===== config.mk =====
export PLATFORM = ihp-sg13g2
export DESIGN_NAME = dvp_capture
export DESIGN_NICKNAME = d
export VERILOG_FILES = /design/src/rtl/dvp_capture.sv
export SDC_FILE = /design/constraint.sdc
export NUM_CORES = 1
export LEC_CHECK = 0
export ABC_AREA = 1
export BUFFER_PORTS_ARGS = -buffer_cell sg13g2_buf_2
export CAP_MARGIN = 10
export CORE_MARGIN = 24
export CORE_UTILIZATION = 51
export DETAILED_ROUTE_END_ITERATION = 7
export PLACE_DENSITY_LB_ADDON = 0.12
export REMOVE_ABC_BUFFERS = 1
export SLEW_MARGIN = 0
export SYNTH_ARGS = -nofsm -noshare
export SYNTH_HDL_FRONTEND = slang
export SYNTH_SLANG_ARGS = --single-unit

===== constraint.sdc =====
create_clock -name clk -period 0.89 [get_ports clk]
set_input_delay 0.178 -clock clk [delete_from_list [all_inputs] [get_ports clk]]
set_output_delay 0.178 -clock clk [all_outputs]
set_load 0.1 [all_outputs]

===== src/rtl/dvp_capture.sv =====
// dvp_capture: DVP camera capture stage feeding the frame assembler.
// Registers the 8-bit YUV422 camera bus, picks the luma byte of every pixel
// pair and forwards it with a 2-bit qualifier (0 blank, 1 pixel, 2 line end,
// 3 frame end). Enforces H_ACTIVE x V_ACTIVE frame geometry and reports each
// frame as well-formed (frame_done) or malformed (frame_error).
// Optional build macro DVP_TEST_PATTERN_EN adds a test_mode input that
// replaces the camera luma with col[7:0] ^ row[7:0].
module dvp_capture #(
    parameter int H_ACTIVE = 320,
    parameter int V_ACTIVE = 240,
    parameter int Y_FIRST  = 1
) (
    input  logic       clk,
    input  logic       rst,
    input  logic       enable,
`ifdef DVP_TEST_PATTERN_EN
    input  logic       test_mode,
`endif
    input  logic       cam_vsync,
    input  logic       cam_href,
    input  logic [7:0] cam_data,
    output logic [7:0] data,
    output logic [1:0] state,
    output logic [7:0] line_count,
    output logic       frame_done,
    output logic       frame_error
);

    // Geometry limits at counter width; col is 9 bits, row is 8 bits.
    localparam logic [8:0] H_MAX = 9'(H_ACTIVE);
    localparam logic [7:0] V_MAX = 8'(V_ACTIVE);

    // Byte phase that carries luma: 0 for YUYV, 1 for UYVY.
    localparam logic LUMA_PHASE = (Y_FIRST != 0) ? 1'b0 : 1'b1;

    // Output qualifier codes.
    localparam logic [1:0] ST_BLANK = 2'd0;
    localparam logic [1:0] ST_PIX   = 2'd1;
    localparam logic [1:0] ST_LEND  = 2'd2;
    localparam logic [1:0] ST_FEND  = 2'd3;

    typedef enum logic [1:0] {
        S_IDLE   = 2'd0,
        S_SYNC   = 2'd1,
        S_ACTIVE = 2'd2,
        S_END    = 2'd3
    } fsm_t;

    // Saturating increments: a counter parked at all-ones never wraps back
    // into the range of valid column/row numbers.
    function automatic logic [8:0] sat_inc9(input logic [8:0] v);
        return (v == 9'h1FF) ? v : v + 9'd1;
    endfunction

    function automatic logic [7:0] sat_inc8(input logic [7:0] v);
        return (v == 8'hFF) ? v : v + 8'd1;
    endfunction

    fsm_t       r_fsm;
    logic       r_vsync;
    logic       r_vsync_d;
    logic       r_href;
    logic       r_href_d;
    logic [7:0] r_data;
    logic       r_phase;
    logic [8:0] r_col;
    logic [7:0] r_row;
    logic       r_err;

    logic       w_vs_rise;
    logic       w_vs_fall;
    logic       w_href_rise;
    logic       w_href_fall;
    logic       w_byte_ok;
    logic       w_cur_phase;
    logic       w_is_luma;
    logic       w_col_ok;
    logic       w_row_ok;
    logic [7:0] w_pix_byte;

    // Input stage: register the camera bus once and keep the previous
    // vsync/href sample for edge detection.
    always_ff @(posedge clk) begin
        if (rst) begin
            r_vsync   <= 1'b0;
            r_vsync_d <= 1'b0;
            r_href    <= 1'b0;
            r_href_d  <= 1'b0;
            r_data    <= 8'h00;
        end else begin
            r_vsync   <= cam_vsync;
            r_vsync_d <= r_vsync;
            r_href    <= cam_href;
            r_href_d  <= r_href;
            r_data    <= cam_data;
        end
    end

    // Edge detection, byte phase and luma selection on the registered bus.
    always_comb begin
        w_vs_rise   = r_vsync & ~r_vsync_d;
        w_vs_fall   = ~r_vsync & r_vsync_d;
        w_href_rise = r_href & ~r_href_d;
        w_href_fall = ~r_href & r_href_d;
        // Bytes presented while vsync is high are not part of any line.
        w_byte_ok   = r_href & ~r_vsync;
        // The first byte of every line is phase 0 regardless of history.
        w_cur_phase = w_href_rise ? 1'b0 : r_phase;
        w_is_luma   = w_byte_ok & (w_cur_phase == LUMA_PHASE);
        w_col_ok    = (r_col < H_MAX);
        w_row_ok    = (r_row < V_MAX);
`ifdef DVP_TEST_PATTERN_EN
        w_pix_byte  = test_mode ? (r_col[7:0] ^ r_row[7:0]) : r_data;
`else
        w_pix_byte  = r_data;
`endif
    end

    // Capture FSM with registered outputs, geometry counters and error flag.
    always_ff @(posedge clk) begin
        if (rst) begin
            r_fsm       <= S_IDLE;
            r_phase     <= 1'b0;
            r_col       <= 9'd0;
            r_row       <= 8'd0;
            r_err       <= 1'b0;
            data        <= 8'h00;
            state       <= ST_BLANK;
            line_count  <= 8'd0;
            frame_done  <= 1'b0;
            frame_error <= 1'b0;
        end else begin
            state       <= ST_BLANK;
            frame_done  <= 1'b0;
            frame_error <= 1'b0;

            case (r_fsm)
                S_IDLE: begin
                    if (enable) begin
                        r_fsm <= S_SYNC;
                    end
                end

                S_SYNC: begin
                    // Frame starts at the end of the vsync pulse.
                    if (w_vs_fall) begin
                        r_fsm      <= S_ACTIVE;
                        r_phase    <= 1'b0;
                        r_col      <= 9'd0;
                        r_row      <= 8'd0;
                        r_err      <= 1'b0;
                        line_count <= 8'd0;
                    end
                end

                S_ACTIVE: begin
                    if (w_byte_ok) begin
                        r_phase <= ~w_cur_phase;
                        if (w_is_luma) begin
                            if (w_col_ok && w_row_ok) begin
                                data  <= w_pix_byte;
                                state <= ST_PIX;
                                r_col <= sat_inc9(r_col);
                            end else begin
                                // Pixel past the line width or line past the
                                // frame height: dropped and the frame is bad.
                                r_err <= 1'b1;
                            end
                        end
                    end

                    if (w_href_fall) begin
                        if ((r_col != H_MAX) || !w_row_ok) begin
                            r_err <= 1'b1;
                        end
                        if (w_row_ok) begin
                            state      <= ST_LEND;
                            r_row      <= sat_inc8(r_row);
                            line_count <= sat_inc8(r_row);
                        end
                        r_col <= 9'd0;
                    end

                    // A line end in the same cycle is reported first; the
                    // frame end follows from S_END on the next cycle.
                    if (w_vs_rise) begin
                        r_fsm <= S_END;
                    end
                end

                S_END: begin
                    state <= ST_FEND;
                    if ((r_row == V_MAX) && !r_err) begin
                        frame_done <= 1'b1;
                    end else begin
                        frame_error <= 1'b1;
                    end
                    r_fsm <= enable ? S_SYNC : S_IDLE;
                end

                default: begin
                    r_fsm <= S_IDLE;
                end
            endcase
        end
    end

endmodule


==> results of run 1 <==
## logic make-up (layout without fill, tap and decap cells)
kind of cell	count (synthesis)	count (layout)	synth area share [%]
AND/OR/NAND/NOR	110	110	24.3
flip-flops	45	45	58.2
AO/OA/AOI/OAI	43	43	10.7
buffers and inverters	37	151	6.27
other	1	45	0.191
XOR/XNOR	1	1	0.383
## state kept, by name, summed over array words and instances (netlist names)
name	count
r_col	9
data	8
r_data	8
r_row	8
r_fsm	2
state	2
frame_done	1
frame_error	1
r_err	1
r_href	1
r_href_d	1
r_phase	1
r_vsync	1
r_vsync_d	1
## power by group through the flow
stage | clock network (uW) | registers, uW | logic, uW
detailed placement | 0 | 2810 | 162
global route | 913 | 2780 | 220
CTS | 842 | 2780 | 177
global placement | 0 | 2810 | 160
floorplan | 0 | 2820 | 77.5
finish | 825 | 2780 | 198
## worst max-delay path: stages, from the launching register on
cell and delay, ns:
dfrbpq_1 0.20, nand2_2 0.05, nor2_2 0.07, buf_2 0.10, nor2_2 0.04, a21oi_2 0.18
nor2_2 0.10, o21ai_1 0.11, nor2b_1 0.05
## timing repair
action	in CTS	in global routing
setup buffers	9	10
endpoints found under the setup margin	37	39
gates resized for setup	44	49
pin swaps	14	30
hold buffers	0	0
## layout by cell type (no fill, tap or decap), drive strengths merged
cell    instances
a21oi          29
nand2          37
dfrbpq         45
inv            35
nor3           14
nand3b          2
a221oi          1
nor2           30
xor2            1
buf           116
nand3           5
tiehi          45
nor4            1
nand4           1
nand2b          1
nor2b          19
o21ai          13
## final cells by class
class                           count  area (um2)
Clock inverter                      3        16.3
Multi-Input combinational cell    154        1550
Timing Repair Buffer              107        1060
Sequential cell                    45        2220
Inverter                           32         207
Clock buffer                        9         131
Fill cell                         328        1640
Tie cell                           45         327
## through the flow
stage / power, uW / utilization (%)
after floorplan: 2900 / -
after global routing: 3910 / 77.1
after CTS: 3790 / 73.8
final: 3800 / 77.1
after detailed placement: 2970 / 67.7
after global placement: 2970 / 67.7
## worst max path at each step
stage,end,slack [ns],cells past startpoint
floorplan,r_col[6],-0.65,7
global placement,r_col[5],-0.09,8
detailed placement,r_row[4],-0.13,8
CTS,r_col[3],-0.1,10
global route,data[2],-0.20,9
finish,r_row[6],-0.12,8
## per-layer routing
metal | GRT usage [%] | part of all wire [%] | vias up
Metal4 | 0 | 2.4 | 0
Metal2 | 15.4 | 59 | 834
Metal3 | 8.27 | 39 | 43
Metal5 | 0 | 0 | -
Metal1 | - | - | 1065
==> impl_results.md, run 1 <==
* Most frequent cells after synthesis: 45 x dfrbpq_1, 35 x nand2_1, 27 x a21oi_1, 27 x inv_1, 25 x nor2_1
* Seq/Total Area, Yosys at between 50% and 60%
* Worst vdd ir at 5.82 mV
* R2R Setup Slk at -0.12 ns
* Finished Layout Cells at approximately 400
* Max-slew violations at 0
* Critical path class: reg -> reg
* Post-route ant nets at 0
* DRC at 0
* CP Launch Point: r_row[4]
* Design area at 5510 um2
* Hold Path Depth at 2
* Die Y-Extent at 134 um
* # rows at 22
* First-pass GRT wire length at 11300 um
* Largest cells by area after synthesis: dfrbpq_1 58%, nand2_1 6.7%, a21oi_1 6.5%, nor2_1 4.8%, nor2b_1 4.5%
* Inserted Clock Buffers at 9
* Vias per std cell at 4.92
* Metal3 wire length at roughly 2900 um
* Top cell type's share of synthesized area at 58.2%
* Reg clk slew, reported paths at 0.05 ns
* Minimum clock period at a little over 1 ns
* Post-Synthesis Cells at around 240
* Tap cells at 0
* Crit Path Max Fanout at 5
* R2r endpoint: r_row[6]
* Hold WS at 0.0900 ns
* Cell taking the most area after synthesis: dfrbpq_1
* DR WL Metal4 at roughly 180 um
* Worst r2r path cells at 8
* Slew @ Worst Pin at between 0.2 and 0.25 ns
* Placeable Area at slightly above 7000 um2
* Synthesized flop and latch total at between 40 and 50
* Syn avg cell area at 16.0 um2
* Net Switching at 571 uW
* Sequential fraction of design power at around three quarters
* Post-Place Worst Slack at -0.132 ns
* Tcrit/Tclk final at 114%
* Status: complete, but fails checks
* Area delta synth->final at 45.3%
* Hold EP: r_data[7]
* CTS Root Buffer Type: buf_4
* Int Pwr at 3230 uW
* Final RePlAce weighted congestion at 0.497
* Initial antenna violation count at 0
* Relative slew slack at 91.4%
* Clock sinks at 45
* Setup_tns at -2.06 ns
* Post-DP HPWL at 5450 um
* Hold Crit Class: in -> reg
* Ys Warns at 1
* CP Capture Type: register
* Largest net degree at the start of global routing at 9
* Leak at 0.136 uW
* N_diodes at 0
* Final worst slack at -0.120 ns
* DR iter-0 viols at 123
* Worst reg2reg startpoint: r_row[4]
* H-tree levels at 3
* DR vias at 1942
* Num ports at 33
* Initial core utilization at 53.0%
* Share of cells above drive strength 1 at 35.2%
* Most common cell in the netlist: dfrbpq_1
* Failing checks: negative setup slack
* WL Metal2 at 4400 um
* HP Start: cam_data[7]
* Post-place instance area at 4840 um2
* Final Setup Violations at 29
* Total global routing track utilization at 5.71%
* Clock skew at roughly 0.0067 ns
* Fin nets at roughly 400
* Crit path DAT at around 1.1 ns
* Max Clk Rate at 0.990 GHz
* Max-fanout violation count at 0
* CTS tree: done
* Max-cap violations at 0
* Grt total ovfl at 0
* Vias in the first global route at 1895
* Post-Syn Area at 3790 um2
* Buffers added on ports at 32
* First-pass DRT Iterations at 4
* Wire length per cell at 19.0 um
* Clock Latency Late Sink at about 0.23 ns
* Top_reg_cell synth: dfrbpq_1
* Combinational Power Share at 5.2%
* Die area at 18000 um2
* Post-synth cell types at 25
* PD cells at 690 nW/um2
* Drt total wl at roughly 7500 um
* Clock Power Share at 21.7%
* DP Cell Count at between 300 and 400
* Req. time, crit path at around 1.0 ns
* Sw Share at 15.0%
* DIE WIDTH at 134 um
* CTS Buffer Depth at 2
* RSZ-0062 raised after global routing: yes
* Crit start category: register
* Final hold vios at 0
No activity file was read; power rests on OpenSTA's default activity.
==> run 2, diff against run 1 <==
- SKIP_CTS_REPAIR_TIMING: default -> 1
==> run 2 against run 1 <==
Global-route usage decreased by 0.38 points. First-iteration DRC count shrank 14%. Final area shrank 2.8%. Clock power is 0.6% lower. Register-to-register slack lost 0.04 ns. Sequential power about the same. Power fell by 0.49%. Maximum frequency is 3.7% lower. Critical endpoint is now r_row[3]. Critical path type unchanged. Utilization fell by 2.1 points. The flow still finishes with violations (negative setup slack).
==> impl_results.md, run 2 (synthesis gave the netlist of run 1 again) <==
* Max FFs per register at 9
* CTS Buffer Depth at 2
* Post-route ant nets at 0
* Final RePlAce weighted congestion at 0.497
* Vias in the first global route at 1833
* DIE WIDTH at about 130 um
* Max Clk Rate at about 0.95 GHz
* Buffers added on ports at 32
* Post-DP HPWL at 5450 um
* Critical path class: reg -> reg
* Tap cells at 0
* N_diodes at 0
* Multi-input logic area at 1480 um2
* Share of cells above drive strength 1 at 31.0%
* Minimum clock period at 1.05 ns
* Total global routing track utilization at 5.32%
* Hold Crit Class: in -> reg
* First-pass GRT wire length at 10600 um
* Initial core utilization at 53.0%
* Tcrit/Tclk final at 118%
* Area delta synth->final at 41.3%
* Post-Place Worst Slack at -0.132 ns
* Die area at between 15000 and 20000 um2
* Seq. cell area at 2220 um2
* Max-cap violations at 0
* PD cells at just over 700 nW/um2
* Die Y-Extent at about 130 um
* CP Capture Type: register
* Wire length per cell at 18.8 um
* Commonest non-fill, non-tap cell in the layout: buf_2
* Final hold vios at 0
* DR vias at 1884
* Clock Latency Late Sink at approximately 0.23 ns
* DP Cell Count at 369
* CTS Root Buffer Type: buf_4
* Reg clk slew, reported paths at 0.05 ns
* CTS tree: done
* # rows at 22
* Most frequent cells in the layout: 46 x buf_2, 45 x tiehi, 45 x buf_1
* Final worst slack at -0.159 ns
* Largest register by flop count: r_col
* DRC at 0
* Total chip power at about 3800 uW
* First-pass DRT Iterations at 4
* Max-fanout violation count at 0
* Req. time, crit path at 0.98 ns
* Filler instances at ~350
* Grt total ovfl at 0
* Clock skew at 0.00532 ns
* DR iter-0 viols at 106
* Largest net degree at the start of global routing at 9
* Relative slew slack at 91.4%
* Crit Path Max Fanout at 5
* Final Setup Violations at 27
* Clock sinks at 45
* Vias per std cell at ~4.8
* RSZ-0062 raised after global routing: yes
* Failing checks: negative setup slack
* Placeable Area at 7150 um2
* Initial antenna violation count at 0
* Crit start category: register
* Worst vdd ir at 5.27 mV
* Drt total wl at 7330 um
* Fin nets at 402
* Max-slew violations at 0
* Inserted Clock Buffers at 9
* Crit path DAT at about 1.1 ns
* Num ports at 33
* Leak at 0.142 uW
* Finished Layout Cells at 390
* Status: complete, but fails checks
* H-tree levels at 3
* Slew @ Worst Pin at 0.217 ns
[run 2: cell count changes in the layout (fill, tap and decap cells not counted), sizes merged]
cell / delta
buf: -5
[run 2: report_power, final]
part	internal (uW)	total [uW]	switching, uW
clock	382	820	439
combinational	74.4	185	110
sequential	2770	2780	10.5
total	3220	3780	560
[run 2: metal layers]
| layer | GRT usage [%] | up-vias | share of wire [%] | routed length (um) |
|---|---|---|---|---|
| Metal1 | - | 1053 | - | - |
| Metal5 | 0 | - | 0 | 0 |
| Metal3 | 8.09 | 39 | 39 | 2860 |
| Metal4 | 0 | 0 | 3.0 | 223 |
| Metal2 | 13.9 | 792 | 58 | 4240 |
[run 2: path summary, 6_finish.rpt]
kind                     from   endpoint  slack [ns]  depth (start not counted)
setup / recovery     r_fsm[1]   r_row[3]       -0.16                          8
hold reg to reg       data[0]    data[0]        0.29                          2
hold / removal    cam_data[7]  r_data[7]        0.09                          2
setup reg to reg     r_fsm[1]   r_row[3]       -0.16                          8
[run 2: worst max-delay path: stages, from the launching register on]
cell and delay, ns:
dfrbpq_2 0.20, inv_4 0.03, nand2_2 0.06, nor3_2 0.13, buf_2 0.12, a21oi_2 0.07, nor2_1 0.13, nor2_1 0.06
nor3_1 0.11
[run 2: cell type report]
type,count,share of cell area (%)
inverter,32,3.79
clock buffer,9,2.44
timing repair buffer,102,18.4
multi-input combinational,154,27.6
clock inverter,3,0.305
sequential,45,41.4
tie,45,6.10
[run 2: metrics by stage]
stage / utilization, % / hold WS (ns) / area, um2 / TNS (ns)
finish: 75.0 / 0.0906 / 5360 / -1.61
detailed placement: 67.7 / 0.279 / 4840 / -2.42
floorplan: - / 0.231 / 4060 / -13.27
global placement: 67.7 / 0.274 / 4840 / -1.21
global route: 75.0 / 0.0700 / 5360 / -4.25
CTS: 69.8 / 0.0812 / 4990 / -3.46
==> run 3, diff against run 2 <==
- PLACE_DENSITY: default -> 0.78
- PLACE_DENSITY_LB_ADDON: 0.12 -> default
==> run 3 against run 2 <==
The run still ends with negative setup slack unresolved. First-iteration DRC count up 43%. Clock skew up 0.0013 ns. Wire length decreased by 3.0%. Hold slack better by 0.0066 ns. Sequential power hardly changed. Clock power is essentially flat. Final area increased by 0.78%. Sequential cell count stayed put. Worst setup slack improved by 0.072 ns. Critical path depth is the same. Utilization grew 0.58 points. Power is 0.22% lower. Critical path type unchanged. Critical endpoint unchanged. Largest power group unchanged.
==> impl_results.md, run 3 (synthesis gave the netlist of run 1 again) <==
* # rows at 22
* Inserted Clock Buffers at 9
* DP Cell Count at 366
* Crit Path Max Fanout at 5
* Post-DP HPWL at 5300 um
* Max-fanout violation count at 0
* Total global routing track utilization at 5.19%
* DIE WIDTH at 134 um
* Setup_tns at -1.24 ns
* Buffers added on ports at 32
* Multi-input logic area at around 1500 um2
* H-tree levels at 3
* Drt total wl at between 7000 and 8000 um
* N_diodes at 0
* Largest net degree at the start of global routing at 9
* Worst vdd ir at 4.78 mV
* Total chip power at 3770 uW
* Critical path class: reg -> reg
* Largest register by flop count: r_col
* CTS tree: done
* Final RePlAce weighted congestion at 0.501
* Clock sinks at 45
* DR iter-0 viols at 152
* Most frequent cells in the layout: 45 x tiehi, 42 x buf_1, 40 x dfrbpq_1
* Finished Layout Cells at approximately 380
* Failing checks: negative setup slack
* Filler instances at 326
* Post-Place Worst Slack at -0.101 ns
* DRC at 0
* Grt total ovfl at 0
* CTS Buffer Depth at 2
* Clock Latency Late Sink at approximately 0.23 ns
* First-pass GRT wire length at 10400 um
* Tcrit/Tclk final at 110%
* Die area at 18000 um2
* Fin nets at 396
* CTS Root Buffer Type: buf_4
* Seq. cell area at 2210 um2
* Commonest non-fill, non-tap cell in the layout: tiehi
* Relative slew slack at between 90% and 100%
* Status: complete, but fails checks
* Final hold vios at 0
* Num ports at 33
* Placeable Area at 7150 um2
* First-pass DRT Iterations at 4
* Clock skew at about 0.0066 ns
* Post-route ant nets at 0
* DR vias at 1842
* Reg clk slew, reported paths at ~0.05 ns
* Max-cap violations at 0
* Tap cells at 0
* CP Capture Type: register
* Initial antenna violation count at 0
* Initial core utilization at 53.0%
* Req. time, crit path at 0.98 ns
* Crit path DAT at 1.07 ns
* Max Clk Rate at 1.02 GHz
* Wire length per cell at 18.5 um
* Die Y-Extent at 134 um
* PD cells at around 700 nW/um2
* Hold WS at 0.0971 ns
* Minimum clock period at between 0.9 and 1 ns
* Hold Crit Class: in -> reg
* Crit start category: register
* Max-slew violations at 0
* Max FFs per register at 9
* Share of cells above drive strength 1 at 33.1%
* RSZ-0062 raised after global routing: yes
* Leak at 0.141 uW
* Final Setup Violations at 25
* Final worst slack at -0.0878 ns
* Slew @ Worst Pin at 0.219 ns
* Vias per std cell at 4.80
* Area delta synth->final at 42.4%
* Vias in the first global route at 1761
## run 3: cell type report
type                            count  share of cell area, %
Tie cell                           45                   6.05
Sequential cell                    45                   41.0
Clock buffer                        9                   2.42
Multi-Input combinational cell    154                   28.0
Inverter                           32                   4.00
Timing Repair Buffer               96                   18.3
Clock inverter                      3                  0.303
## run 3: metal layers
layer / track usage (%) / vias to the layer above / routed length [um]
Metal4: 0 / 0 / 240
Metal1: - / 1054 / -
Metal2: 14.0 / 754 / 4200
Metal5: 0 / - / 0
Metal3: 7.55 / 34 / 2670
## run 3: critical path: stages, from the launching register on
cell and delay, ns:
dfrbpq_2 0.20, inv_4 0.03, nand2_2 0.05, nor3_2 0.14, buf_2 0.12, a21oi_2 0.06, nor2_1 0.10, nor2_1 0.05
nor3_1 0.08
## run 3: through the flow
step           util (%)  cell area [um2]
3_3_place_gp       67.4             4820
2_1_floorplan         -             4060
6_report           75.5             5400
5_1_grt            75.5             5400
4_1_cts            69.5             4960
3_5_place_dp       67.4             4820
## run 3: power by group
group / switching [uW] / internal (uW)
clock: 437 / 382
sequential: 10.5 / 2770
combinational: 109 / 70.5
## run 3: path summary, 6_finish.rpt
check	cells past startpoint	slack (ns)	startpoint	endpoint
worst max register to register	8	-0.09	r_fsm[1]	r_row[3]
worst min-delay path	2	0.1	cam_data[2]	r_data[2]
worst min register to register	2	0.29	data[5]	data[5]
worst max-delay path	8	-0.09	r_fsm[1]	r_row[3]
